<file path="config.mk">
export PLATFORM = asap7
export DESIGN_NAME = wb_cmd_master
export DESIGN_NICKNAME = d
export VERILOG_FILES = /design/src/rtl/wb_cmd_pkg.sv /design/src/rtl/wb_cmd_pend_buf.sv /design/src/rtl/wb_cmd_master.sv
export SDC_FILE = /design/constraint.sdc
export NUM_CORES = 1
export LEC_CHECK = 0
export ABC_CLOCK_PERIOD_IN_PS = 320
export BUFFER_PORTS_ARGS = -buffer_cell BUFx3_ASAP7_75t_R
export CORE_MARGIN = 2
export CORE_UTILIZATION = 63
export CORNER = BC
export CTS_BUF_LIST = BUFx8_ASAP7_75t_R
export CTS_CLUSTER_DIAMETER = 8
export CTS_CLUSTER_SIZE = 30
export DETAILED_ROUTE_END_ITERATION = 12
export PLACE_DENSITY = 0.89
export SYNTH_ARGS = -nofsm -noshare
export SYNTH_HDL_FRONTEND = slang
export SYNTH_SLANG_ARGS = --single-unit
</file>
<file path="constraint.sdc">
# times in ps, capacitances in fF
create_clock -name clk -period 320 [get_ports clk]
set_input_delay 16 -clock clk [delete_from_list [all_inputs] [get_ports clk]]
set_output_delay 16 -clock clk [all_outputs]
set_load 1 [all_outputs]
</file>
<file path="src/rtl/wb_cmd_pkg.sv">
// wb_cmd_pkg: command codes, FSM states and command word layout for wb_cmd_master
package wb_cmd_pkg;
  localparam logic [1:0] CMD_RD  = 2'b00;
  localparam logic [1:0] CMD_WR  = 2'b01;
  localparam logic [1:0] CMD_ADR = 2'b10;
  localparam logic [1:0] CMD_SET = 2'b11;
  typedef enum logic [1:0] {IDLE, BUS, RESP} wbm_state_t;
  typedef struct packed {
    logic [1:0]  cmd;
    logic [31:0] val;
  } cmd_word_t;
endpackage

</file>
<file path="src/rtl/wb_cmd_pend_buf.sv">
// wb_cmd_pend_buf: one-entry command holding buffer with sticky overflow flag
module wb_cmd_pend_buf (
  input  logic        clk,
  input  logic        rst_n,
  input  logic [33:0] din,
  input  logic        push,
  input  logic        pop,
  input  logic        ovf_clr,
  output logic        full,
  output logic [33:0] dout,
  output logic        overflow
);
  logic take, drop;
  always_comb begin
    take = push & (~full | pop);
    drop = push & full & ~pop;
  end
  always_ff @(posedge clk or negedge rst_n) begin
    if (!rst_n) begin
      full     <= 1'b0;
      dout     <= '0;
      overflow <= 1'b0;
    end else begin
      full     <= take | (full & ~pop);
      dout     <= take ? din : dout;
      overflow <= drop | (overflow & ~ovf_clr);
    end
  end
endmodule

</file>
<file path="src/rtl/wb_cmd_master.sv">
// wb_cmd_master: executes decoded UART commands as register updates or Wishbone classic single cycles
module wb_cmd_master import wb_cmd_pkg::*; #(
  parameter int TIMEOUT_CYCLES = 255,
  parameter int ADDR_INC       = 4
) (
  input  logic        clk,
  input  logic        rst_n,
  input  logic [33:0] cmd_word,
  input  logic        cmd_valid,
  input  logic        ovf_clr,
  output logic        wb_cyc_o,
  output logic        wb_stb_o,
  output logic        wb_we_o,
  output logic [31:0] wb_adr_o,
  output logic [31:0] wb_dat_o,
  output logic [3:0]  wb_sel_o,
  input  logic [31:0] wb_dat_i,
  input  logic        wb_ack_i,
  input  logic        wb_err_i,
  output logic        rsp_valid,
  output logic [31:0] rsp_data,
  output logic        rsp_err,
  output logic        busy,
  output logic        overflow
);
  wbm_state_t state, state_n;
  cmd_word_t  pend;
  logic        pend_full, pop, launch, done, fail;
  logic [31:0] addr_r;
  logic [3:0]  sel_r;
  logic        autoinc_r;
  logic [15:0] cnt;
  wb_cmd_pend_buf u_buf (
    .clk      (clk),
    .rst_n    (rst_n),
    .din      (cmd_word),
    .push     (cmd_valid),
    .pop      (pop),
    .ovf_clr  (ovf_clr),
    .full     (pend_full),
    .dout     (pend),
    .overflow (overflow)
  );
  assign busy = (state != IDLE) | pend_full;
  always_ff @(posedge clk or negedge rst_n) begin
    if (!rst_n) state <= IDLE;
    else        state <= state_n;
  end
  always_comb begin
    state_n = state;
    pop     = 1'b0;
    launch  = 1'b0;
    done    = 1'b0;
    fail    = 1'b0;
    case (state)
      IDLE: begin
        pop     = pend_full;
        launch  = pend_full & ~pend.cmd[1];
        state_n = launch ? BUS : IDLE;
      end
      BUS: begin
        fail    = wb_err_i | (~wb_ack_i & (cnt == 16'(TIMEOUT_CYCLES - 1)));
        done    = wb_ack_i | fail;
        state_n = done ? RESP : BUS;
      end
      default: state_n = IDLE;
    endcase
  end
  always_ff @(posedge clk or negedge rst_n) begin
    if (!rst_n) begin
      addr_r    <= '0;
      sel_r     <= 4'hF;
      autoinc_r <= 1'b0;
      cnt       <= '0;
      wb_cyc_o  <= 1'b0;
      wb_stb_o  <= 1'b0;
      wb_we_o   <= 1'b0;
      wb_adr_o  <= '0;
      wb_dat_o  <= '0;
      wb_sel_o  <= 4'hF;
      rsp_valid <= 1'b0;
      rsp_data  <= '0;
      rsp_err   <= 1'b0;
    end else begin
      if (pop && pend.cmd == CMD_ADR) addr_r <= pend.val;
      if (pop && pend.cmd == CMD_SET) begin
        sel_r     <= pend.val[3:0];
        autoinc_r <= pend.val[4];
      end
      if (state == RESP && !rsp_err && autoinc_r) addr_r <= addr_r + 32'(ADDR_INC);
      if (launch) begin
        wb_cyc_o <= 1'b1;
        wb_stb_o <= 1'b1;
        wb_we_o  <= pend.cmd == CMD_WR;
        wb_adr_o <= addr_r;
        wb_dat_o <= pend.val;
        wb_sel_o <= sel_r;
      end
      if (done) begin
        wb_cyc_o <= 1'b0;
        wb_stb_o <= 1'b0;
        rsp_err  <= fail;
        rsp_data <= (fail | wb_we_o) ? 32'h0 : wb_dat_i;
      end
      cnt       <= (state == BUS) ? cnt + 16'd1 : 16'd0;
      rsp_valid <= done;
    end
  end
endmodule
</file>
### Word-level counts from Yosys, hierarchy flattened

Cells that the tools add are included.

* add/sub/neg operators: 2
* bitwise gates (word level): 19
* multiplexer cells: 13
* reductions and logical operators: 9
* equal/unequal tests: 6

Operators by type and width (number)
* 2-to-1 mux 32 bit: 3
* adder 32 x 3 -> 32 bit (second input constant): 1
* adder 16 x 1 -> 16 bit (second input constant): 1
* == test 16 x 8 -> 1 bit (second input constant): 1
* 2-to-1 mux 16 bit: 1
* bitwise AND 1 bit: 7
* 2-to-1 mux 1 bit: 7
* bitwise OR 1 bit: 7
* == test 2 bit (second input constant): 3
* nonzero test 2 bit: 3
* inverter 1 bit: 5
* == test 2 x 1 -> 1 bit (second input constant): 2
* logical AND 1 bit: 4
* one-hot mux 2 bit (2 select lines): 1
* zero test 2 bit: 1
* 2-to-1 mux 2 bit: 1
* zero test 1 bit: 1

* output and inout bits: 107
* register bits after elaboration: 195

### Depth between registers and ports, before layout

Gate-level depths: netlist of the first run.

* depth after elaboration: 6
* depth in mapped cells: 8
* mapped depth without buffers: 5

### Cells and area by module

Synthesis of the first run repeated with hierarchy kept, for this count alone.

* cell total of the unflattened synthesis: 879
* area total of the unflattened synthesis: 131.060 sq um

Modules (own cells, without submodules)
* wb_cmd_master: cells an instance 726, times used 1, sequential area each 59.895 sq um, area an instance 108.184 sq um
* wb_cmd_pend_buf: cells an instance 153, times used 1, sequential area each 13.647 sq um, area an instance 22.876 sq um

### Worst setup path before layout of the first run

OpenSTA, ideal clock, no wires.

* path type: register -> register
* start point: reg cnt[0]
* end point: reg cnt[15]
* stages on the path, launching flop included: 7
* slack: 104.8 ps
* buffers on the path: 1
* data arrival time: 200.6 ps
* library setup time: 14.6 ps
* cell sequence: DFFASRHQNx1 OR4x1 BUFx2 OR4x1 OR3x1 XOR2x2 AND2x2

* cells in the longest elaborated chain, start to end: 2

Ends and longest elaborated chain
* start: declaration: line wb_cmd_master.sv:32 `logic [15:0] cnt;`
* start signal: assignment: line wb_cmd_master.sv:105 `cnt <= (state == BUS) ? cnt + 16'd1 : 16'd0;`
* adder 16 x 1 -> 16 bit: line wb_cmd_master.sv:105
* 2-to-1 mux 16 bit: line wb_cmd_master.sv:105

No other way between the ends.
A chain may end at the register's enable or synchronous reset.

### Worst setup path in the final report of the first run

* start point: reg cnt[13]
* end point: reg rsp_data[3]

* cells in the longest elaborated chain, start to end: 6
* elaborated cells on any way between the ends: 8
* classes of those cells: eq/ne: 1; mux: 3; bitwise: 4

Ends and longest elaborated chain
* == test 16 x 8 -> 1 bit (*): line wb_cmd_master.sv:62 `fail = wb_err_i | (~wb_ack_i & (cnt == 16'(TIMEOUT_CYCLES - 1)));`
* bitwise AND 1 bit (*): line wb_cmd_master.sv:62
* bitwise OR 1 bit (*): line wb_cmd_master.sv:62
* 2-to-1 mux 1 bit: line wb_cmd_master.sv:55 `case (state)`
* bitwise OR 1 bit: line wb_cmd_master.sv:103 `rsp_data <= (fail | wb_we_o) ? 32'h0 : wb_dat_i;`
* 2-to-1 mux 32 bit: line wb_cmd_master.sv:103
* end signal: assignment: line wb_cmd_master.sv:103
* end: declaration: line wb_cmd_master.sv:21 `output logic [31:0] rsp_data,`

Every way passes the cells marked *; elsewhere a longest branch is shown, timed or not.

==> out/metrics.csv, run 1 <==
stage,metric,value,unit
setup_path,crit_required,366,ps
synthesis,synthTopCellsByArea,"DFFASRHQNx1 56%, NAND2x1 6.2%, OA21x2 5.9%",
placement,post-place-cells,1299,
sta,max_freq,3.78,GHz
final_layout,drive_gt1_share,37.3,%
setup_path,r2r_slack,55,ps
routing,vias,10523,
sta,finalSetupViolations,0,
placement,dp_hpwl,2080,um
worst_hold_path,hp-start,ovf_clr,
die,ios,179,
die,fp.dieArea,339,sq um
die,die_y,18.4,um
synthesis,avgSynthCellArea,0.152,sq um
synthesis,synthCells,859,
global_routing,overflow,0,
clock_tree,clkSlewWorstSetupHoldPaths,17,ps
routing,first_pass_iters,4,
setup_path,arrival,311,ps
clock_tree,clock_path_buffers,2,
setup_path,slowest_delay,56,ps
sta,fin_crit,265,ps
power_and_ir_drop,p_per_area,24800,nW/um^2
setup_path,critPathLaunchType,register,
final_layout,multi_input_area,47.0,sq um
setup_path,worst-setup-path-type,register to register,
sta,setup_tns,0,ps
synthesis,synth_common_cells,"194 x DFFASRHQNx1, 146 x INVx1, 93 x NAND2x1",
setup_path,end_kind,register,
final_layout,nets,1467,
global_routing,grt_max_degree,70,
final_layout,syn2layout_area_growth,33.0,%
placement,port_buffers,178,
outcome,status,completed,
global_routing,grt_pass1_vias,9593,
sta,maxSlewViolCount,0,
synthesis,yosysSeqAreaShare,56.3,%
clock_tree,numCtsBuffers,17,
synthesis,yosysTopAreaCellShare,56.3,%
synthesis,synthArstFlopShare,100,%
power_and_ir_drop,p_leak,82.1,nW
setup_path,critPathBufInv,1,
die,fp-row-count,52,
routing,viasPerCell,6.96,
run,cap_viol_max_count,0,
synthesis,synth.cell_area,131,sq um
synthesis,ys_seq_elements,194,
setup_path,critPathTopFamily,simple AND/OR/NAND/NOR gates,
global_routing,grt_pass1_wl,5090,um
sta,slew_headroom,53.5,%
power_and_ir_drop,vdd_drop_max,8310,uV
sta,fin_skew,7.21,ps
synthesis,synth_cell_types,38,
final_layout,n_antenna_cell,0,
routing,wl_per_cell,2.23,um
clock_tree,cts_tree,built,
synthesis,synth.most_common_cell,DFFASRHQNx1,
clock_tree,htree_levels,4,
sta,worst_slew_pin_slew,149,ps
sta,hold_viol,0,
sta,period_share,82.7,%
die,die_x,18.4,um
final_layout,register_area,73.5,sq um
routing,drc_errors,0,
final_layout,fillers,751,
sta,rsz0062_at_grt,false,
setup_path,timing.rr.start,cnt[13]$_DFF_PN0_,
worst_hold_path,hold_path.class,primary input to register,
synthesis,synth_ff_type,DFFASRHQNx1,
routing,drt-initial-drc-count,267,
synthesis,yosys_warnings,1,
final_layout,fin_cells,1512,
setup_path,path_cells,"AND2x2, AND5x1, AND5x2, NOR3x1, AO22x1, BUFx2",
setup_path,crit_start,cnt[13]$_DFF_PN0_,
clock_tree,clk_latency,52,ps
global_routing,track_usage,11.5,%
clock_tree,cts_sinks,194,
setup_path,worstPathMaxFanout,32,
die,core,201,sq um
routing,drtAntennaViolNets,0,
setup_path,slowest_stage,NOR3x1,
clock_tree,cts_root_buffer,BUFx8,
routing,wirelength,3380,um
synthesis,yosys.area.top_type,DFFASRHQNx1,
die,start_util,65.1,%
placement,gp_congestion,0.568,
clock_tree,cts_resized,0,
flip-flops by register name, indices dropped and copies added, names as in the netlist, 4 cells and up:
signal,cells
addr_r,32
cnt,16
rsp_data,32
sel_r,4
u_buf.dout,34
wb_adr_o,32
wb_dat_o,32
wb_sel_o,4
layer usage:
metal  wire (um)  vias to the layer above  track usage (%)
M7             0                        -                0
M6             0                        0                0
M5           197                        0             4.05
M4           420                      178             3.48
M3          1810                     1021             25.7
M2           953                     5642             22.7
M1             -                     3682                -
worst reg2reg max path: cells and delay by family (launching register included):
family | cells | stage delay (ps)
flops | 1 | 52
compound gates | 1 | 53
simple gates | 4 | 140
buf+inv | 1 | 15
layout make-up:
type,count,area share (%)
Sequential cell,194,42.3
Inverter,147,3.71
Tap cell,104,1.74
Multi-Input combinational cell,469,27.1
Clock inverter,13,0.948
Clock buffer,19,1.91
Timing Repair Buffer,372,17.4
Tie cell,194,4.88
through the flow:
| step | hold WS (ps) | total power [mW] | instance area, sq um | utilization, % | worst slack (ps) |
|---|---|---|---|---|---|
| after floorplan | -9.79 | 2.98 | 139 | - | 105 |
| after global placement | 28.7 | 3.50 | 156 | 77.5 | 89.3 |
| after detailed placement | 28.9 | 3.53 | 156 | 77.5 | 86.1 |
| after CTS | 0.0930 | 4.25 | 173 | 86.1 | 69.1 |
| after global routing | -0.276 | 4.43 | 174 | 86.5 | 51.5 |
| final | 0.465 | 4.30 | 174 | 86.5 | 55.3 |
path summary, 6_finish.rpt:
check                                           endpoint  cells past startpoint
worst max-delay path             rsp_data[3]$_DFFE_PN0P_                      6
worst min-delay path            u_buf.overflow$_DFF_PN0_                      5
worst max register to register   rsp_data[3]$_DFFE_PN0P_                      6
worst min register to register     addr_r[0]$_DFFE_PN0P_                      1
max in group asynchronous           sel_r[0]$_DFFE_PN1P_                      4
min in group asynchronous          addr_r[6]$_DFFE_PN0P_                      4
cell usage in the layout, fill, tap and decap left out, types with 3 or more instances in the layout:
cell / count
OR4x1: 19
TIEHIx1: 194
AO22x1: 36
AO221x1: 5
NAND2x1: 93
INVx5: 4
INVx1: 146
OAI21x1: 11
INVx4: 3
AND4x1: 6
AO32x1: 7
INVx3: 3
NOR2x1: 43
OR3x1: 25
AND5x1: 3
AO21x1: 60
BUFx2: 181
AND2x2: 15
OR2x2: 13
AND3x1: 19
OAI22x1: 3
OA211x2: 6
OA21x2: 76
DFFASRHQNx1: 194
BUFx8: 19
BUFx6f: 7
AOI21x1: 9
BUFx3: 183
cells by family after synthesis:
kind of cell           count (synthesis)  share of synthesized area [%]
AO/OA/AOI/OAI                        219                           18.1
XOR/XNOR                               5                          0.636
buffers and inverters                195                           7.80
other                                  1                         0.0335
AND/OR/NAND/NOR                      245                           17.1
flip-flops                           194                           56.3
where the power goes:
group / leakage [nW] / switching [mW] / internal, mW / total, mW
clock: 3.82 / 0.353 / 0.296 / 0.649
combinational: 56.1 / 0.901 / 1.01 / 1.91
sequential: 22.2 / 0.318 / 1.42 / 1.74
total: 82.1 / 1.57 / 2.73 / 4.30
timing repair:
action,4_1_cts,5_1_grt
hold buffers,168,13
endpoints found under the hold margin,99,15
endpoints found under the setup margin,0,0
setup buffers,0,0
No activity file was read; power rests on OpenSTA's default activity.
==> run 2, diff against run 1 <==
ABC_CLOCK_PERIOD_IN_PS = 230   (was 320)
CORE_UTILIZATION = 53   (was 63)
PLACE_DENSITY = 0.8   (was 0.89)
clock period = 230 ps   (was 320 ps; I/O delays follow)
==> run 2 against run 1 <==
Against the previous run: sequential cell count is the same; via count decreased by 0.52%; die area up 15%; highest routed layer unchanged.
==> out/metrics.csv, run 2 (synthesized netlist as in run 1, its figures left out) <==
stage,metric,value,unit,change
clock_tree,postCtsSetupBuffers,0,,unchanged
setup_path,critPathLaunchType,register,,
sta,fin_skew,6.32,ps,-0.887 ps
routing,viasPerCell,6.58,,-5.5%
sta,holdWs,3.37,ps,+2.90 ps
sta,rsz0062_at_grt,false,,
die,start_util,54.4,%,-11 points
routing,first_pass_iters,4,,unchanged
sta,hold_viol,0,,unchanged
power_and_ir_drop,clkPwrFrac,14.4,%,-0.7 points
final_layout,n_antenna_cell,0,,unchanged
setup_path,r2r-end,rsp_data[4]$_DFFE_PN0P_,,
final_layout,largest_register_ffs,34,,unchanged
power_and_ir_drop,pwr-share-seq,37.5,%,-2.9 points
sta,slew_headroom,53.2,%,-0.26 points
worst_hold_path,hold_path.class,primary input to async pin,,
power_and_ir_drop,power_frac_comb,48.1,%,+3.6 points
routing,wl_m4,338,um,-20%
power_and_ir_drop,p_leak,87.6,nW,+6.7%
routing,wl_per_cell,2.05,um,-8.2%
sta,maxSlewViolCount,0,,unchanged
setup_path,slowest_stage,DFFASRHQNx1,,
routing,drt-initial-drc-count,296,,+11%
setup_path,path_cells,"OR4x1, INVx1, AND5x2, NOR3x1, BUFx6f, AO22x1, BUFx2",,
clock_tree,clock_path_buffers,2,,unchanged
clock_tree,cts_tree,built,,
setup_path,r2r_slack,0.3,ps,-55 ps
clock_tree,cts_resized,0,,unchanged
outcome,status,completed,,
final_layout,mostFrequentLayoutCell,BUFx3,,
global_routing,overflow,0,,unchanged
global_routing,grt_max_degree,42,,-40%
sta,fin_crit,230,ps,-35.0 ps
clock_tree,clkSlewWorstSetupHoldPaths,17,ps,about the same
sta,worst_slew_pin_slew,150,ps,+0.846 ps
global_routing,grt_pass1_wl,5100,um,+0.20%
die,die_y,19.7,um,+7.1%
power_and_ir_drop,vdd_drop_max,12200,uV,+47%
setup_path,end_kind,register,,
sta,finalSetupViolations,0,,unchanged
sta,period_share,99.9,%,+17 points
setup_path,slowest_delay,52,ps,-4 ps
setup_path,timing.rr.start,cnt[4]$_DFF_PN0_,,
routing,m2_length,975,um,+2.3%
routing,drc_errors,0,,unchanged
final_layout,syn2layout_area_growth,38.4,%,
routing,vias,10468,,-0.52%
power_and_ir_drop,p_switching,2.23,mW,+42%
setup_path,crit_required,275,ps,-91 ps
routing,drtAntennaViolNets,0,,unchanged
global_routing,grt_pass1_vias,9771,,+1.9%
die,fp.dieArea,388,sq um,+15%
clock_tree,cts_root_buffer,BUFx8,,
routing,wirelength,3270,um,-3.3%
setup_path,worstPathMaxFanout,32,,unchanged
sta,max_freq,4.35,GHz,+15%
run,cap_viol_max_count,0,,unchanged
routing,wl_m3,1760,um,-2.9%
die,ios,179,,unchanged
die,fp-row-count,57,,+9.6%
final_layout,layout_common_cells,"215 x BUFx3, 212 x BUFx2, 194 x DFFASRHQNx1, 194 x TIEHIx1, 146 x INVx1",,
clock_tree,clk_latency,52,ps,about the same
setup_path,arrival,275,ps,-36 ps
final_layout,regMostFlops,u_buf.dout,,
setup_path,reg2reg_depth,7,,+1
global_routing,track_usage,10.2,%,-1.3 points
setup_path,worst-setup-path-type,register to register,,
final_layout,nets,1538,,+4.8%
clock_tree,hold_buffers,212,,+26%
final_layout,drive_gt1_share,40.3,%,+3.0 points
power_and_ir_drop,p_per_area,34300,nW/um^2,+39%
placement,dp_hpwl,2160,um,+3.7%
clock_tree,htree_levels,4,,unchanged
clock_tree,cts_sinks,194,,unchanged
die,core,240,sq um,+20%
placement,gp_congestion,0.562,,-1.1%
die,die_x,19.7,um,+7.1%
power_and_ir_drop,switching_share,36.0,%,-0.52 points
placement,port_buffers,178,,unchanged
sta,setup_tns,0,ps,unchanged
clock_tree,numCtsBuffers,17,,unchanged
power_and_ir_drop,internal_power,3.97,mW,+45%
## run 2: cell types whose count changed in the layout (fill, tap and decap cells not counted)
cell / change
BUFx3: +32
BUFx2: +31
INVx4: -1
CKINVDCx5p33: +1
BUFx6f: +8
INVx3: -2
INVx5: +1
CKINVDCx6p67: +2
BUFx8: -2
## run 2: worst max-delay path, delay by kind of cell (launching register included)
kind	cells	cell delay, ps
and+or+nand+nor	3	87
AOI/OAI and AO/OA	1	27
buffers and inverters	3	46
DFF	1	52
## run 2: power groups by stage
stage                     clock, mW  sequential (mW)  combinational, mW
after floorplan                   0             2.35               1.80
final                         0.895             2.33               2.99
after CTS                     0.896             2.32               2.96
after global placement            0             2.34               2.69
after detailed placement          0             2.35               2.71
after global routing          0.935             2.35               3.12
## run 2: layout make-up
type / instances / area (sq um)
flip-flops and latches: 194 / 73.5
fillers: 1065 / 59.3
multi-input cells: 469 / 47.0
repair buffers: 443 / 36.6
tie cells: 194 / 8.49
inverters: 147 / 6.44
well taps: 114 / 3.32
clock buffers: 17 / 2.97
clock inverters: 14 / 2.54
## run 2: worst max-delay path by stage
stage,depth (start not counted),to,slack (ps),start
after global routing,7,rsp_data[12]$_DFFE_PN0P_,0.2,cnt[4]$_DFF_PN0_
after detailed placement,5,addr_r[26]$_DFFE_PN0P_,26,addr_r[13]$_DFFE_PN0P_
after floorplan,6,cnt[15]$_DFF_PN0_,15,cnt[0]$_DFF_PN0_
after global placement,5,addr_r[26]$_DFFE_PN0P_,28,addr_r[8]$_DFFE_PN0P_
after CTS,7,rsp_data[7]$_DFFE_PN0P_,12,cnt[4]$_DFF_PN0_
final,7,rsp_data[4]$_DFFE_PN0P_,0.3,cnt[4]$_DFF_PN0_
## run 2: through the flow
step | power [mW] | setup WS [ps] | utilization, % | std cells | cell area (sq um)
floorplan | 4.15 | 14.8 | - | 1052 | 139
finish | 6.21 | 0.335 | 75.3 | 1592 | 181
global placement | 5.03 | 28.1 | 66.6 | 1349 | 160
CTS | 6.18 | 12.2 | 75.3 | 1592 | 181
global route | 6.41 | 0.186 | 75.3 | 1592 | 181
detailed placement | 5.07 | 26.3 | 66.6 | 1349 | 160
## run 2: routing by layer
metal | share of wire (%) | global-route usage [%]
M6 | 0 | 0
M4 | 10 | 2.71
M2 | 30 | 20.4
M3 | 54 | 22.7
M5 | 6.0 | 3.50
M7 | 0 | 0
==> run 3, diff against run 2 <==
ABC_AREA = 1   (was unset)
CORE_ASPECT_RATIO = 1.1   (was unset)
CORE_UTILIZATION = 54   (was 53)
PLACE_DENSITY = 0.81   (was 0.8)
==> run 3 against run 2 <==
Against the previous run: clock skew grew 0.59 ps; core utilization shrank 2.7 points; global-route usage shrank 0.21 points; via count grew 8.4%; combinational power grew 14%; sequential cell count is the same; synthesized area grew 15%; fmax grew 1.7%; sequential share of layout area shrank 3.8 points; non-clock buffer count shrank 20; worst setup slack gained 3.8 ps; largest cell class unchanged.
==> out/metrics.csv, run 3 <==
stage,metric,value,unit,change
synthesis,yosysSeqAreaShare,48.8,%,-7.5 points
power_and_ir_drop,vdd_drop_max,15700,uV,+29%
routing,wirelength,3510,um,+7.3%
sta,fin_skew,6.90,ps,+0.586 ps
final_layout,n_antenna_cell,0,,unchanged
synthesis,synth.most_common_cell,DFFASRHQNx1,,
synthesis,ys_seq_elements,194,,unchanged
run,cap_viol_max_count,0,,unchanged
synthesis,synthAdderAreaFrac,0,%,unchanged
final_layout,mostFrequentLayoutCell,BUFx2,,
synthesis,yosys.area.top_type,DFFASRHQNx1,,
die,start_util,54.9,%,+0.52 points
routing,viasPerCell,6.45,,-1.9%
placement,post-place-cells,1518,,+13%
die,die_x,19.9,um,+1.1%
routing,first_pass_iters,4,,unchanged
clock_tree,clk_latency,53,ps,about the same
global_routing,grt_pass1_vias,10537,,+7.8%
synthesis,synth_common_cells,"194 x DFFASRHQNx1, 164 x INVx1, 121 x NOR2x1",,
final_layout,fin_cells,1758,,+10%
routing,top_layer,M5,,
sta,max_freq,4.43,GHz,+1.7%
sta,worst_slew_pin_slew,134,ps,-15.8 ps
sta,maxSlewViolCount,0,,unchanged
clock_tree,cts_sinks,194,,unchanged
sta,hold_viol,0,,unchanged
routing,wl_m4,404,um,+20%
synthesis,yosys_warnings,1,,unchanged
clock_tree,cts_tree,built,,
sta,finalSetupViolations,0,,unchanged
final_layout,nets,1689,,+9.8%
setup_path,worstPathMaxFanout,20,,-38%
clock_tree,clkSlewWorstSetupHoldPaths,18,ps,about the same
final_layout,drive_gt1_share,34.6,%,-5.7 points
setup_path,arrival,271,ps,-4 ps
final_layout,syn2layout_area_growth,32.3,%,
synthesis,synthCells,1039,,+21%
setup_path,end_kind,register,,
placement,port_buffers,178,,unchanged
synthesis,synth_simple_gate_area_share,22.4,%,+5.3 points
synthesis,synth_ff_type,DFFASRHQNx1,,
die,fp-row-count,64,,+12%
setup_path,crit_start,cnt[9]$_DFF_PN0_,,
final_layout,regMostFlops,u_buf.dout,,
die,ios,179,,unchanged
outcome,status,completed,,
routing,drt-initial-drc-count,289,,-2.4%
setup_path,timing.rr.start,cnt[9]$_DFF_PN0_,,
synthesis,synth.cell_area,151,sq um,+15%
setup_path,worst-setup-path-type,register to register,,
clock_tree,htree_levels,4,,unchanged
synthesis,synth_comb_area_leader,simple AND/OR/NAND/NOR gates,,
synthesis,yosysTopAreaCellShare,48.8,%,-7.5 points
clock_tree,postCtsSetupBuffers,0,,unchanged
synthesis,synth_cell_types,35,,-7.9%
placement,gp_congestion,0.556,,-1.1%
sta,rsz0062_at_grt,false,,
sta,slew_headroom,58.2,%,+4.9 points
worst_hold_path,hold_path.class,primary input to register,,
global_routing,overflow,0,,unchanged
setup_path,reg2reg_depth,9,,+2
routing,drtAntennaViolNets,0,,unchanged
sta,fin_crit,226,ps,-3.80 ps
die,die_y,21.5,um,+9.2%
synthesis,synth_compound_area_share,19.8,%,+1.7 points
final_layout,largest_register_ffs,34,,unchanged
routing,wl_m3,1690,um,-3.7%
setup_path,r2r-end,rsp_data[9]$_DFFE_PN0P_,,
clock_tree,clock_path_buffers,2,,unchanged
routing,wl_per_cell,1.99,um,-2.8%
setup_path,critPathLaunchType,register,,
synthesis,synthTopCellsByArea,"DFFASRHQNx1 49%, OAI21x1 7.7%, NOR2x1 7.0%",,
sta,period_share,98.2,%,-1.7 points
placement,dp_hpwl,2440,um,+13%
power_and_ir_drop,power.total,6.75,mW,+8.8%
sta,setup_tns,0,ps,unchanged
routing,m2_length,1250,um,+29%
global_routing,grt_pass1_wl,5500,um,+7.9%
routing,vias,11344,,+8.4%
synthesis,synthArstFlopShare,100,%,unchanged
setup_path,crit_end,rsp_data[9]$_DFFE_PN0P_,,
routing,drc_errors,0,,unchanged
clock_tree,numCtsBuffers,17,,unchanged
synthesis,yosys.area_share.xor_xnor,0.638,%,+0.0026 points
final_layout,layout_common_cells,"208 x BUFx2, 200 x BUFx3, 194 x DFFASRHQNx1, 194 x TIEHIx1, 163 x INVx1",,
global_routing,grt_max_degree,53,,+26%
die,fp.dieArea,429,sq um,+10%
global_routing,track_usage,9.95,%,-0.21 points
synthesis,avgSynthCellArea,0.145,sq um,-4.7%
die,core,274,sq um,+14%
setup_path,crit_required,275,ps,about the same
power_and_ir_drop,p_leak,96.6,nW,+10%
clock_tree,cts_root_buffer,BUFx8,,
setup_path,r2r_slack,4,ps,+4 ps
power_and_ir_drop,p_per_area,33900,nW/um^2,-1.3%
run 3: cell types whose count changed after synthesis, sizes merged, moves of 23 or more:
cell   change
OR3       -26
AO22      -35
NOR2      +83
OAI21     +88
AO21      +23
NAND3     +48
run 3: critical path: stages, from the launching register on:
cell,delay [ps]
DFFASRHQNx1,65
NAND2x2,20
NOR2x2,11
AND2x4,16
NAND2x1,10
NAND3x1,13
BUFx6f,22
NAND3x1,18
BUFx2,18
OAI21x1,7
run 3: area by class of cell:
class,instances,area [sq um]
fillers,1292,75.0
clock inverters,15,3.08
multi-input cells,620,64.8
inverters,167,7.38
flip-flops and latches,194,73.5
well taps,128,3.73
clock buffers,17,2.97
tie cells,194,8.49
repair buffers,423,35.4
run 3: power breakdown:
| group | switching (mW) | internal (mW) | total, mW |
|---|---|---|---|
| Combinational | 1.78 | 1.63 | 3.42 |
| Sequential | 0.428 | 1.98 | 2.41 |
| Clock | 0.534 | 0.393 | 0.927 |
| Total | 2.75 | 4.01 | 6.75 |
run 3: logic make-up (layout without fill, tap and decap cells):
group	count (synthesis)	in the layout
buffers and inverters	224	622
AO/OA/AOI/OAI	281	281
flip-flops	194	194
AND/OR/NAND/NOR	333	333
XOR/XNOR	6	6
other	1	194
run 3: worst min path at each step:
stage | slack (ps) | end | cells past startpoint | from
2_1_floorplan | -14 | sel_r[0]$_DFFE_PN1P_ | 0 | rst_n
3_3_place_gp | 25 | u_buf.overflow$_DFF_PN0_ | 3 | cmd_valid
3_5_place_dp | 25 | u_buf.overflow$_DFF_PN0_ | 3 | cmd_valid
4_1_cts | 0.003 | rsp_data[19]$_DFFE_PN0P_ | 5 | wb_dat_i[19]
5_1_grt | 0.6 | rsp_data[31]$_DFFE_PN0P_ | 5 | wb_dat_i[31]
6_report | 2 | rsp_data[19]$_DFFE_PN0P_ | 5 | wb_dat_i[19]
run 3: routing by layer:
metal,up-vias,GRT usage (%)
M1,4248,-
M5,0,3.08
M6,0,0
M4,133,2.98
M2,6155,23.0
M7,-,0
M3,808,19.7
run 3: per-stage QoR:
stage,util (%),hold WS [ps],area [sq um],worst slack [ps]
finish,72.7,2.41,199,4.13
floorplan,-,-14.3,159,29.3
detailed placement,64.9,25.4,178,4.33
CTS,72.7,0.00271,199,14.9
global route,72.7,0.621,199,4.11
global placement,64.9,25.1,178,5.22
run 3: timing repair:
action | in CTS | in global routing
gates resized for setup | 1 | 0
endpoints found under the setup margin | 2 | 0
hold buffers | 208 | 0
hold endpoints to repair | 113 | 0
